<file path="src/rtl/i2s_rx_deserializer.sv">
// I2S record-path deserializer: oversamples bclk/reclrc/recdat on mclk, frames signed L/R pairs, queues them in a FIFO.
// Optional I2S_RX_FRAME_CHECK_EN adds a sticky frame_err for short half-frames and a 64-rise half-frame watchdog.
module i2s_rx_deserializer #(
    parameter int SAMPLE_BITS = 16,
    parameter int FIFO_DEPTH  = 8
) (
    input  logic                          mclk,
    input  logic                          rst,
    input  logic                          bclk,
    input  logic                          reclrc,
    input  logic                          recdat,
    output logic                          m_valid,
    input  logic                          m_ready,
    output logic [SAMPLE_BITS-1:0]        m_left,
    output logic [SAMPLE_BITS-1:0]        m_right,
    output logic [$clog2(FIFO_DEPTH):0]   fifo_level,
    output logic                          overflow,
    output logic                          frame_err
);
    localparam int AW = $clog2(FIFO_DEPTH);
    localparam int LW = AW + 1;
    localparam int CW = $clog2(SAMPLE_BITS + 1);

    typedef enum logic [2:0] {SYNC, L_DLY, L_SHIFT, L_PAD, R_DLY, R_SHIFT, R_PAD} state_t;

    logic bclk_s1_q, bclk_s2_q, bclk_s3_q, lr_s1_q, lr_s2_q, dat_s1_q, dat_s2_q;
    logic rise, lr_edge, lr_fall, lr_riseedge, push, pop, push_ok;

    state_t                   state_q, state_d;
    logic [SAMPLE_BITS-1:0]   left_sr_q, left_sr_d, right_sr_q, right_sr_d;
    logic [CW-1:0]            bitcnt_q, bitcnt_d;
    logic                     lr_prev_q, lr_prev_d, bad_q, bad_d;
    logic [AW-1:0]            wr_ptr_q, wr_ptr_d, rd_ptr_q, rd_ptr_d;
    logic [LW-1:0]            level_q, level_d;
    logic                     m_valid_q, m_valid_d, overflow_q, overflow_d;
    logic [2*SAMPLE_BITS-1:0] mem_q [FIFO_DEPTH];

`ifdef I2S_RX_FRAME_CHECK_EN
    logic       frame_err_q, frame_err_d, short_hf, wdog_trip;
    logic [5:0] halfcnt_q, halfcnt_d;
`endif

    assign rise        = bclk_s2_q & ~bclk_s3_q;
    assign lr_edge     = lr_s2_q ^ lr_prev_q;
    assign lr_fall     = lr_prev_q & ~lr_s2_q;
    assign lr_riseedge = ~lr_prev_q & lr_s2_q;

    // Framing FSM. The rise that reveals the reclrc edge is the I2S one-bit delay slot,
    // so the DLY state's own rise carries the MSB.
    always_comb begin
        state_d    = state_q;
        left_sr_d  = left_sr_q;
        right_sr_d = right_sr_q;
        bitcnt_d   = bitcnt_q;
        lr_prev_d  = lr_prev_q;
        bad_d      = bad_q;
        push       = 1'b0;
`ifdef I2S_RX_FRAME_CHECK_EN
        halfcnt_d  = halfcnt_q;
        short_hf   = 1'b0;
        wdog_trip  = 1'b0;
`endif
        if (rise) begin
            lr_prev_d = lr_s2_q;
            unique case (state_q)
                SYNC: if (lr_fall) begin
                    state_d = L_DLY;
                    bad_d   = 1'b0;
                end
                L_DLY, L_SHIFT: begin
                    if (lr_edge) begin
                        state_d = R_DLY;
                        bad_d   = 1'b1;
                    end else begin
                        left_sr_d = {left_sr_q[SAMPLE_BITS-2:0], dat_s2_q};
                        if (state_q == L_DLY) begin
                            bitcnt_d = CW'(1);
                            state_d  = L_SHIFT;
                        end else begin
                            bitcnt_d = bitcnt_q + CW'(1);
                            if (bitcnt_q == CW'(SAMPLE_BITS - 1)) state_d = L_PAD;
                        end
                    end
                end
                L_PAD: if (lr_riseedge) state_d = R_DLY;
                R_DLY, R_SHIFT: begin
                    if (lr_edge) begin
                        state_d = L_DLY;
                        bad_d   = 1'b0;
                    end else begin
                        right_sr_d = {right_sr_q[SAMPLE_BITS-2:0], dat_s2_q};
                        if (state_q == R_DLY) begin
                            bitcnt_d = CW'(1);
                            state_d  = R_SHIFT;
                        end else begin
                            bitcnt_d = bitcnt_q + CW'(1);
                            if (bitcnt_q == CW'(SAMPLE_BITS - 1)) state_d = R_PAD;
                        end
                    end
                end
                R_PAD: if (lr_fall) begin
                    push    = ~bad_q;
                    state_d = L_DLY;
                    bad_d   = 1'b0;
                end
                default: state_d = SYNC;
            endcase
`ifdef I2S_RX_FRAME_CHECK_EN
            short_hf  = lr_edge && (state_q inside {L_DLY, L_SHIFT, R_DLY, R_SHIFT});
            wdog_trip = !lr_edge && (state_q != SYNC) && (halfcnt_q == 6'd63);
            halfcnt_d = (lr_edge || state_q == SYNC || wdog_trip) ? 6'd0 : halfcnt_q + 6'd1;
            if (wdog_trip) state_d = SYNC;
`endif
        end
    end

    // FIFO bookkeeping; a pop in the same cycle frees the slot a full-FIFO push needs.
    always_comb begin
        pop        = m_valid_q & m_ready;
        push_ok    = push & ((level_q != LW'(FIFO_DEPTH)) | pop);
        overflow_d = overflow_q | (push & ~push_ok);
        wr_ptr_d   = push_ok ? wr_ptr_q + AW'(1) : wr_ptr_q;
        rd_ptr_d   = pop ? rd_ptr_q + AW'(1) : rd_ptr_q;
        level_d    = level_q;
        case ({push_ok, pop})
            2'b10:   level_d = level_q + LW'(1);
            2'b01:   level_d = level_q - LW'(1);
            default: level_d = level_q;
        endcase
        m_valid_d  = (level_d != '0);
    end

    always_ff @(posedge mclk) begin
        if (rst) begin
            {bclk_s1_q, bclk_s2_q, bclk_s3_q} <= 3'b000;
            {lr_s1_q, lr_s2_q, dat_s1_q, dat_s2_q} <= 4'b0000;
            state_q    <= SYNC;
            left_sr_q  <= '0;
            right_sr_q <= '0;
            bitcnt_q   <= '0;
            lr_prev_q  <= 1'b0;
            bad_q      <= 1'b0;
            wr_ptr_q   <= '0;
            rd_ptr_q   <= '0;
            level_q    <= '0;
            m_valid_q  <= 1'b0;
            overflow_q <= 1'b0;
            for (int i = 0; i < FIFO_DEPTH; i++) mem_q[i] <= '0;
        end else begin
            bclk_s1_q  <= bclk;
            bclk_s2_q  <= bclk_s1_q;
            bclk_s3_q  <= bclk_s2_q;
            lr_s1_q    <= reclrc;
            lr_s2_q    <= lr_s1_q;
            dat_s1_q   <= recdat;
            dat_s2_q   <= dat_s1_q;
            state_q    <= state_d;
            left_sr_q  <= left_sr_d;
            right_sr_q <= right_sr_d;
            bitcnt_q   <= bitcnt_d;
            lr_prev_q  <= lr_prev_d;
            bad_q      <= bad_d;
            wr_ptr_q   <= wr_ptr_d;
            rd_ptr_q   <= rd_ptr_d;
            level_q    <= level_d;
            m_valid_q  <= m_valid_d;
            overflow_q <= overflow_d;
            if (push_ok) mem_q[wr_ptr_q] <= {left_sr_q, right_sr_q};
        end
    end

`ifdef I2S_RX_FRAME_CHECK_EN
    assign frame_err_d = frame_err_q | short_hf | wdog_trip;

    always_ff @(posedge mclk) begin
        if (rst) begin
            frame_err_q <= 1'b0;
            halfcnt_q   <= '0;
        end else begin
            frame_err_q <= frame_err_d;
            halfcnt_q   <= halfcnt_d;
        end
    end

    assign frame_err = frame_err_q;
`else
    assign frame_err = 1'b0;
`endif

    assign m_valid    = m_valid_q;
    assign m_left     = mem_q[rd_ptr_q][2*SAMPLE_BITS-1:SAMPLE_BITS];
    assign m_right    = mem_q[rd_ptr_q][SAMPLE_BITS-1:0];
    assign fifo_level = level_q;
    assign overflow   = overflow_q;
endmodule

</file>
<file path="config.mk">
export PLATFORM = ihp-sg13g2
export DESIGN_NAME = i2s_rx_deserializer
export DESIGN_NICKNAME = d
export VERILOG_FILES = /design/src/rtl/i2s_rx_deserializer.sv
export SDC_FILE = /design/constraint.sdc
export NUM_CORES = 1
export LEC_CHECK = 0
export BUFFER_PORTS_ARGS = -buffer_cell sg13g2_buf_4
export CAP_MARGIN = 20
export CELL_PAD_IN_SITES_DETAIL_PLACEMENT = 0
export CELL_PAD_IN_SITES_GLOBAL_PLACEMENT = 1
export CORE_MARGIN = 30
export CORE_UTILIZATION = 43
export CTS_BUF_LIST = sg13g2_buf_8
export DETAILED_ROUTE_END_ITERATION = 7
export PLACE_DENSITY = 0.72
export SYNTH_ARGS = -nofsm -noshare
export SYNTH_HDL_FRONTEND = slang
export SYNTH_SLANG_ARGS = --single-unit
</file>
<file path="constraint.sdc">
create_clock -name mclk -period 1.56 [get_ports mclk]
set_input_delay 0.078 -clock mclk [delete_from_list [all_inputs] [get_ports mclk]]
set_output_delay 0.078 -clock mclk [all_outputs]
set_load 0.05 [all_outputs]
</file>
==> flow_summary_export.csv, run 1 <==
group,metric,value,unit
cells_and_area,ff_latch_area,15700,sq um
global_routing,grt.overflow.total,0,
synthesis,post_synth_instance_area,29300,sq um
placement,place_congestion,0.469,
pwr,worst_ir_drop_vdd,0.0302,V
cts,htree_num_levels,3,
global_routing,maximum_number_of_pins_on_one_net_before_global_route_repair,9,
cts,clock_sinks,320,
floorplanning,die_y,321,um
sta,hold_slack,0.181,ns
synthesis,yosys_warnings,1,
setup_path,timing.critical_path.required,1.72,ns
sta,max_freq,0.660,GHz
cts,cts_root_buffer,"sg13g2_buf_8",
global_routing,antenna_found_initial,0,
cells_and_area,finish.net_count,2100,
pwr,power_per_cell_area,493,nW/um^2
setup_path,timing.setup.critical_path_class,"reg -> reg",
synthesis,synth_top_cell_area_share,53.5,%
synthesis,synth.lib_cells_used.distinct,40,
pwr,overall_power,16.6,mW
setup_path,worstSetupEndpointType,"register",
sta,rsz_0062_raised_after_global_routing,"yes",
drt,vias,11700,
drt,metal3RoutedLength,23.7,mm
placement,dp_hpwl,38.9,mm
setup_path,cp_slowest_cell,"sg13g2_nand3_1",
synthesis,post_synth_main_area_contributors,"sg13g2_dfrbpq_1, sg13g2_nand2_1, sg13g2_mux4_1",
sta,worst_pin_slew,0.316,ns
synthesis,synth_cells,1576,
drt,detail_route.vias_per_cell,5.57,
global_routing,grt_pass1_vias,12100,
floorplanning,well_tap_count,0,
setup_path,worstSetupStartpointType,"register",
floorplanning,die_x,321,um
cells_and_area,footprint_of_the_multi_input_gates,11100,sq um
floorplanning,pin_count,45,
sta,pins_over_their_fanout_limit,0,
sta,timing_max_transition_violations_final,0,
flow_run,maxCapViolations,0,
setup_path,timing.critical_path.mode_cell,"sg13g2_buf_4",
drt,finalWirelength,52.1,mm
global_routing,first_pass_grt_wire_length,81.5,mm
floorplanning,rows,69,
setup_path,cp_cell_sequence,"and2_2 > or4_1 > nand3_1 > nor3_2 > buf_8 > buf_4 > buf_4 > nand2_1 > o21ai_1",
pwr,power_leakage,2300,nW
floorplanning,dieArea,103000,sq um
drt,metal2_wirelength,27.7,mm
drt,dr_wl_metal4,680,um
sta,timing.final.crit_share,97.1,%
cells_and_area,drive_gt1_share,9.94,%
floorplanning,core_area,68000,sq um
sta,period_needed,1.51,ns
drt,detail_route.drc_violations,0,
cts,tritoncts,"done",
cts,clockBufferDepth,3,
sta,clock-skew-final,0.00831,ns
cells_and_area,area_delta_synth_final,14.9,%
sta,timing.final.hold_violations,0,
sta,timing.final.setup_violations,0,
placement,place.port_buffers,43,
drt,drtIter0Drc,538,
floorplanning,initial_utilization,43.1,%
cells_and_area,nFillCells,3849,
cts,clk_pin_slew_worst_paths,0.03,ns
run_status,status,"finished, final reports clean",
synthesis,synthDominantAreaCellType,"sg13g2_dfrbpq_1",
synthesis,yosys_register_bits,320,
synthesis,postSynthAreaPerCell,18.6,sq um
cells_and_area,insertedDiodeCount,0,
synthesis,yosysSeqAreaShare,53.5,%
setup_path,worst_ep_arrival_time,1.68,ns
drt,route.antenna.remaining_nets,0,
global_routing,gr-usage-all-layers,6.58,%
cts,cts-buffers-inserted,49,
drt,drtPass1Iterations,4,
setup_path,cp_max_fo,8,
setup_path,critical-path-max-stage-delay,0.24,ns
worst_hold_path,hp-class,"in -> reg",
drt,drt-wirelength-per-cell,24.9,um
sta,timing.slew.headroom,87.4,%
cts,insertion_delay,0.30,ns
==> routing by layer <==
metal	part of all wire [%]	track usage (%)
Metal4	1.3	0.0206
Metal3	46	11.1
Metal2	53	15.7
Metal5	0	0
==> final timing paths <==
kind | from | slack, ns | cells past startpoint | endpoint
min reg2reg | lr_s1_q | 0.26 | 1 | lr_s2_q
min | m_ready | 0.18 | 5 | rd_ptr_q[0]
max reg2reg | m_valid | 0.05 | 9 | mem_q[6][19]
max | m_valid | 0.05 | 9 | mem_q[6][19]
==> critical path, delay by kind of cell, from the launching register on <==
kind	cells	cell delay, ns
AND/OR/NAND/NOR	5	0.76
flip-flops	1	0.19
buffers and inverters	3	0.38
AO/OA/AOI/OAI	1	0.05
==> synth_stat cells, drive strengths merged <==
master,n
a21o,2
a21oi,46
a221oi,1
a22oi,35
and2,8
and3,2
and4,1
buf,159
dfrbpq,320
inv,40
mux2,34
mux4,64
nand2,526
nand2b,10
nand3,11
nand3b,3
nand4,3
nor2,22
nor2b,12
nor3,14
nor4,7
o21ai,235
or2,3
or4,4
tiehi,1
tielo,1
xnor2,8
xor2,4
==> kinds of logic after synthesis <==
group / after synthesis / share of synthesized area (%)
xor gates and xnor gates: 12 / 0.594
other: 2 / 0.0495
buffers and inverters: 199 / 8.91
and+or+nand+nor: 626 / 16.4
AOI/OAI and AO/OA: 319 / 10.1
muxes: 98 / 10.4
DFF: 320 / 53.5
==> report_power, final <==
part	internal [mW]	total [mW]	switching [mW]
Combinational	0.477	1.02	0.540
Clock	2.32	4.37	2.05
Sequential	11.2	11.2	0.0340
==> through the flow <==
stage | utilization, % | TNS [ns] | cells | worst slack (ns) | cell area (sq um)
detailed placement | 47.3 | -3.54 | 2022 | -0.167 | 32100
global placement | 47.3 | -2.77 | 2022 | -0.136 | 32100
finish | 49.6 | 0 | 2092 | 0.0454 | 33700
global route | 49.6 | -1.69 | 2092 | -0.0783 | 33700
floorplan | - | 0 | 1895 | 0.103 | 31600
CTS | 49.1 | 0 | 2075 | 0.00486 | 33400
==> registers in the layout (all words and copies together) (netlist names), 3 cells and up, named ones only <==
signal	cells
wr_ptr_q	3
mem_q	256
left_sr_q	16
fifo_level	4
state_q	3
right_sr_q	16
bitcnt_q	5
rd_ptr_q	3
==> what timing repair did <==
item / 4_1_cts / 5_1_grt
setup endpoints to repair: 34 / 239
hold buffers: 4 / 0
setup buffers: 0 / 17
endpoints found under the hold margin: 4 / 0
gates cloned: 0 / 0
pin swaps: 0 / 9
gates resized for setup: 2 / 36
==> layout make-up <==
| type | count | share of cell area, % |
|---|---|---|
| clock buffer | 49 | 3.43 |
| inverter | 40 | 0.646 |
| multi-input combinational | 1055 | 32.9 |
| sequential | 320 | 46.5 |
| tie | 321 | 6.92 |
| timing repair buffer | 307 | 9.53 |
==> cells in the final DEF, fill, tap and decap left out, types with 3 or more instances in the layout <==
| cell type | netlist | routed |
|---|---|---|
| sg13g2_and2_1 | 7 | 7 |
| sg13g2_buf_2 | 32 | 46 |
| sg13g2_nand4_1 | 3 | 3 |
| sg13g2_mux4_1 | 64 | 64 |
| sg13g2_nand2_1 | 525 | 524 |
| sg13g2_buf_4 | 9 | 67 |
| sg13g2_inv_1 | 40 | 40 |
| sg13g2_nor3_2 | 1 | 5 |
| sg13g2_xnor2_1 | 8 | 8 |
| sg13g2_nand2b_2 | 4 | 4 |
| sg13g2_mux2_1 | 34 | 34 |
| sg13g2_nor2b_1 | 12 | 12 |
| sg13g2_xor2_1 | 4 | 4 |
| sg13g2_a22oi_1 | 35 | 35 |
| sg13g2_o21ai_1 | 235 | 235 |
| sg13g2_nor4_2 | 2 | 6 |
| sg13g2_or2_1 | 3 | 3 |
| sg13g2_dfrbpq_1 | 320 | 320 |
| sg13g2_dlygate4sd3_1 | 0 | 4 |
| sg13g2_tiehi | 1 | 320 |
| sg13g2_nor2_1 | 20 | 20 |
| sg13g2_nand3_1 | 11 | 11 |
| sg13g2_nand2b_1 | 6 | 6 |
| sg13g2_a21oi_1 | 45 | 44 |
| sg13g2_buf_8 | 66 | 72 |
| sg13g2_nor3_1 | 13 | 9 |
| sg13g2_buf_1 | 51 | 167 |
| sg13g2_nand3b_1 | 3 | 3 |
| sg13g2_or4_1 | 3 | 3 |
Power figures use the tool's default switching activity.
==> run 2: changes to the inputs <==
==> constraint.sdc (replaced) <==
create_clock -name mclk -period 1.56 [get_ports mclk]
set_input_delay 0.234 -clock mclk [delete_from_list [all_inputs] [get_ports mclk]]
set_output_delay 0.234 -clock mclk [all_outputs]
set_load 0.05 [all_outputs]
==> run 2 against run 1 <==
Wire length up 0.53%. Largest cell class unchanged. Cell count rose by 0.86%. Largest power group unchanged. Power is 0.23% higher.
==> flow_summary_export.csv, run 2 (synthesized netlist as in run 1, its figures left out) <==
group,metric,value,unit
run_status,status,"finished, final reports clean",
sta,post-route-worst-setup-slack,0.0248,ns
placement,place.port_buffers,43,
floorplanning,die_y,321,um
drt,finalWirelength,52.4,mm
cts,insertion_delay,0.30,ns
sta,timing.slew.headroom,87.1,%
cells_and_area,area_delta_synth_final,18.5,%
setup_path,timing.setup.critical_path_class,"reg -> out",
placement,place_ws,-0.207,ns
cts,clk_pin_slew_worst_paths,0.03,ns
cts,cts_root_buffer,"sg13g2_buf_8",
worst_hold_path,hp-class,"in -> reg",
pwr,power_per_cell_area,479,nW/um^2
floorplanning,core_area,68000,sq um
cells_and_area,registers.top_by_ff_count,"mem_q",
placement,post-place-cells,2037,
cts,tritoncts,"done",
sta,timing.setup.tns,0,ns
sta,timing.final.crit_share,98.4,%
floorplanning,well_tap_count,0,
drt,vias,11700,
global_routing,maximum_number_of_pins_on_one_net_before_global_route_repair,9,
pwr,worst_ir_drop_vdd,0.00973,V
cts,clockBufferDepth,3,
sta,hold_slack,0.0903,ns
sta,max_freq,0.651,GHz
flow_run,maxCapViolations,0,
floorplanning,rows,69,
cells_and_area,drive_gt1_share,12.2,%
setup_path,worstSetupStartpointType,"register",
cts,htree_num_levels,3,
cells_and_area,largest_register_ffs,256,
sta,timing.final.hold_violations,0,
setup_path,worstSetupEndpointType,"output port",
placement,dp_hpwl,38.9,mm
global_routing,first_pass_grt_wire_length,80.9,mm
cells_and_area,insertedDiodeCount,0,
cells_and_area,leading_cell_types_in_the_layout_fill_and_taps_excluded,"sg13g2_nand2_1, sg13g2_tiehi, sg13g2_dfrbpq_1",
floorplanning,initial_utilization,43.1,%
drt,drtPass1Iterations,4,
cells_and_area,final_common_cell,"sg13g2_nand2_1",
cts,cts-buffers-inserted,49,
cells_and_area,final_cells,2110,
sta,rsz_0062_raised_after_global_routing,"yes",
placement,place_congestion,0.467,
sta,timing_max_transition_violations_final,0,
drt,detail_route.drc_violations,0,
setup_path,worst_ep_arrival_time,1.30,ns
cts,clock_sinks,320,
cells_and_area,finish.net_count,2118,
worst_hold_path,hold-path-endpoint,"bclk_s1_q",
floorplanning,pin_count,45,
global_routing,antenna_found_initial,0,
drt,detail_route.vias_per_cell,5.52,
drt,drtIter0Drc,421,
sta,clock-skew-final,0.0162,ns
sta,worst_pin_slew,0.322,ns
cells_and_area,nFillCells,3783,
pwr,power_leakage,2280,nW
global_routing,grt_pass1_vias,12000,
global_routing,gr-usage-all-layers,6.54,%
worst_hold_path,worst_hold_startpoint,"bclk",
drt,drt-wirelength-per-cell,24.8,um
sta,pins_over_their_fanout_limit,0,
drt,route.antenna.remaining_nets,0,
setup_path,cp_max_fo,8,
setup_path,worstReg2RegStart,"fifo_level[2]",
floorplanning,dieArea,103000,sq um
cells_and_area,leading_registers_by_flop_count,"mem_q (256), left_sr_q (16), right_sr_q (16)",
setup_path,timing.critical_path.required,1.33,ns
setup_path,regToRegSetupSlack,0.09,ns
setup_path,depth_of_the_worst_register_to_register_path,9,
floorplanning,die_x,321,um
sta,period_needed,1.54,ns
global_routing,grt.overflow.total,0,
sta,timing.final.setup_violations,0,
setup_path,worst_r2r_endpoint,"mem_q[0][13]",
cells_and_area,fin_util,51.1,%
worst_hold_path,hold_depth,2,
run 2: worst max-delay path by stage:
stage	from	to	slack, ns	depth (start not counted)
CTS	register	m_right[11]	-0.06	7
detailed placement	m_ready	mem_q[3][28]	-0.21	9
global placement	m_ready	mem_q[3][30]	-0.16	9
global route	register	m_left[3]	-0.08	6
floorplan	m_valid	mem_q[7][10]	0.10	9
finish	register	m_right[6]	0.02	6
run 2: critical path: stages, from the launching register on:
cell and delay [ns]:
sg13g2_dfrbpq_2 0.22, sg13g2_buf_16 0.10, sg13g2_buf_1 0.09, sg13g2_buf_8 0.09, sg13g2_mux4_1 0.24, sg13g2_mux2_2 0.17
sg13g2_buf_8 0.10
run 2: repair_timing:
action	4_1_cts	5_1_grt
endpoints found under the setup margin	109	225
resized for setup	34	61
setup buffers	1	23
pin swaps	0	9
hold buffers	0	0
run 2: power breakdown:
group	switching [mW]	total, mW	internal (mW)
Combinational	0.541	1.06	0.514
Clock	2.04	4.36	2.32
Sequential	0.0401	11.2	11.2
Total	2.62	16.6	14.0
run 2: per-layer routing:
metal,vias up,wire [um],GRT usage [%]
Metal1,6351,-,-
Metal2,5155,28600,16.0
Metal3,145,23000,10.6
Metal4,0,856,0.0371
Metal5,-,0,0
run 2: area by class of cell:
class | count | area, sq um | area share [%]
clock buffers | 49 | 1160 | 3.33
flip-flops and latches | 320 | 15700 | 45.1
repair buffers | 325 | 4250 | 12.2
inverters | 40 | 220 | 0.632
tie cells | 321 | 2330 | 6.70
multi-input cells | 1055 | 11100 | 32.0
run 2: through the flow:
stage               area (sq um)  power [mW]
finish                     34800        16.6
global placement           32600        12.4
global route               34800        17.1
floorplan                  31600        12.1
detailed placement         32600        12.4
CTS                        34100        16.7
==> run 3: changes to the inputs <==
Settings changed: CORE_UTILIZATION 43 to 49, PLACE_DENSITY 0.72 to 0.81.
==> run 3 against run 2 <==
Combinational power shrank 5%. Register-to-register slack lost 0.03 ns. Worst setup slack lost 0.0029 ns. Worst hold slack gained 0.0082 ns. First-iteration DRC count grew 4.8%. Die area shrank 10%. Clock skew shrank 0.0037 ns. Wire length shrank 3.2%. Largest power group unchanged.
==> flow_summary_export.csv, run 3 (synthesized netlist as in run 1, its figures left out) <==
group,metric,value,unit
global_routing,grt_pass1_vias,12100,
floorplanning,initial_utilization,49.6,%
cts,clockBufferDepth,3,
setup_path,timing.critical_path.required,1.33,ns
cells_and_area,insertedDiodeCount,0,
drt,detail_route.vias_per_cell,5.55,
cts,cts_root_buffer,"sg13g2_buf_8",
cells_and_area,area_delta_synth_final,16.2,%
cells_and_area,drive_gt1_share,10.6,%
flow_run,maxCapViolations,0,
cells_and_area,final_common_cell,"sg13g2_nand2_1",
placement,place.port_buffers,43,
global_routing,grt.overflow.total,0,
drt,top_signal_layer_used,"Metal4",
sta,timing.final.hold_violations,0,
floorplanning,pin_count,45,
sta,hold_slack,0.0985,ns
setup_path,cp_slowest_cell,"sg13g2_dfrbpq_2",
cts,clock_sinks,320,
pwr,power_leakage,1750,nW
floorplanning,die_x,305,um
sta,timing.final.setup_violations,0,
setup_path,timing.critical_path.mode_cell,"sg13g2_buf_16",
cells_and_area,finish.net_count,2094,
placement,post-place-cells,2035,
sta,pins_over_their_fanout_limit,0,
worst_hold_path,hp-class,"in -> reg",
cells_and_area,leading_cell_types_in_the_layout_fill_and_taps_excluded,"sg13g2_nand2_1, sg13g2_tiehi, sg13g2_dfrbpq_1",
sta,timing.final.crit_share,98.6,%
setup_path,worst_ep_arrival_time,1.30,ns
cts,htree_num_levels,3,
sta,max_freq,0.650,GHz
drt,route.antenna.remaining_nets,0,
sta,timing.slew.headroom,87.8,%
setup_path,worstSetupEndpointType,"output port",
cts,tritoncts,"done",
drt,drtIter0Drc,441,
placement,dp_hpwl,38.7,mm
drt,dr_wl_metal4,852,um
global_routing,gr-usage-all-layers,7.11,%
sta,timing_max_transition_violations_final,0,
floorplanning,well_tap_count,0,
cells_and_area,leading_registers_by_flop_count,"mem_q (256), left_sr_q (16), right_sr_q (16)",
drt,finalWirelength,50.7,mm
pwr,power_per_cell_area,486,nW/um^2
drt,vias,11600,
global_routing,antenna_found_initial,0,
cells_and_area,registers.top_by_ff_count,"mem_q",
cts,insertion_delay,0.29,ns
setup_path,cp_cell_sequence,"buf_16 > buf_16 > buf_16 > mux4_1 > mux2_1 > buf_8",
setup_path,critical-path-max-stage-delay,0.25,ns
global_routing,maximum_number_of_pins_on_one_net_before_global_route_repair,9,
placement,place_congestion,0.475,
cells_and_area,nFillCells,3114,
run_status,status,"finished, final reports clean",
setup_path,timing.setup.critical_path_class,"reg -> out",
drt,detail_route.drc_violations,0,
drt,metal2_wirelength,28.2,mm
sta,worst_pin_slew,0.306,ns
floorplanning,core_area,59100,sq um
global_routing,first_pass_grt_wire_length,80.8,mm
setup_path,worstSetupStartpointType,"register",
sta,period_needed,1.54,ns
drt,drtPass1Iterations,4,
setup_path,cp_max_fo,8,
sta,rsz_0062_raised_after_global_routing,"yes",
cts,clk_pin_slew_worst_paths,0.03,ns
cells_and_area,largest_register_ffs,256,
drt,drt-wirelength-per-cell,24.3,um
pwr,worst_ir_drop_vdd,0.0133,V
floorplanning,rows,64,
cells_and_area,final_cells,2086,
cts,cts-buffers-inserted,49,
drt,metal3RoutedLength,21.7,mm
sta,clock-skew-final,0.0126,ns
floorplanning,die_y,305,um
cts,ctsHoldBuffers,0,
floorplanning,dieArea,92800,sq um
## run 3: cell types whose count changed in the layout (fill, tap and decap cells not counted), sizes merged
cell  before  now
buf      374  350
## run 3: critical path: cells and delay by family, from the launching register on
family | cells | cell delay (ns)
buf+inv | 4 | 0.38
flops | 1 | 0.25
mux | 2 | 0.37
## run 3: worst paths after layout
kind,from,endpoint,slack [ns],cells past startpoint
max reg2reg,state_q[1],mem_q[1][24],0.06,8
min,recdat,dat_s1_q,0.1,2
min reg2reg,lr_s1_q,lr_s2_q,0.26,1
max,register,m_left[8],0.02,6
## run 3: timing repair
action | 4_1_cts | 5_1_grt
hold endpoints to repair | 0 | 0
pin swaps | 0 | 2
gates resized for setup | 31 | 23
cloned | 0 | 0
setup buffers | 1 | 1
setup endpoints to repair | 32 | 92
## run 3: routing by layer
metal	up-vias	global-route usage (%)
Metal4	0	0.0183
Metal2	5119	17.9
Metal5	-	0
Metal3	139	11.2
Metal1	6314	-
## run 3: per-stage QoR
step                total power [mW]  setup slack (ns)  TNS (ns)  instance area, sq um  util, %
finish                          16.6            0.0219         0                 34100     57.7
global route                    17.0           -0.0808     -1.01                 34100     57.7
CTS                             16.6           -0.0263   -0.0959                 33900     57.3
detailed placement              12.3            0.0114         0                 32500     55.0
global placement                12.3            0.0957         0                 32500     55.0
floorplan                       12.1             0.103         0                 31600        -
## run 3: layout make-up
| cell class | instances | area (sq um) | area share (%) |
|---|---|---|---|
| clock buffers | 49 | 1160 | 3.39 |
| inverters | 40 | 218 | 0.639 |
| multi-input cells | 1055 | 11100 | 32.4 |
| flip-flops and latches | 320 | 15700 | 46.0 |
| tie cells | 321 | 2330 | 6.83 |
| repair buffers | 301 | 3650 | 10.7 |
## run 3: where the power goes
| group | switching (mW) | internal, mW |
|---|---|---|
| Sequential | 0.0419 | 11.2 |
| Combinational | 0.526 | 0.487 |
| Clock | 2.01 | 2.32 |
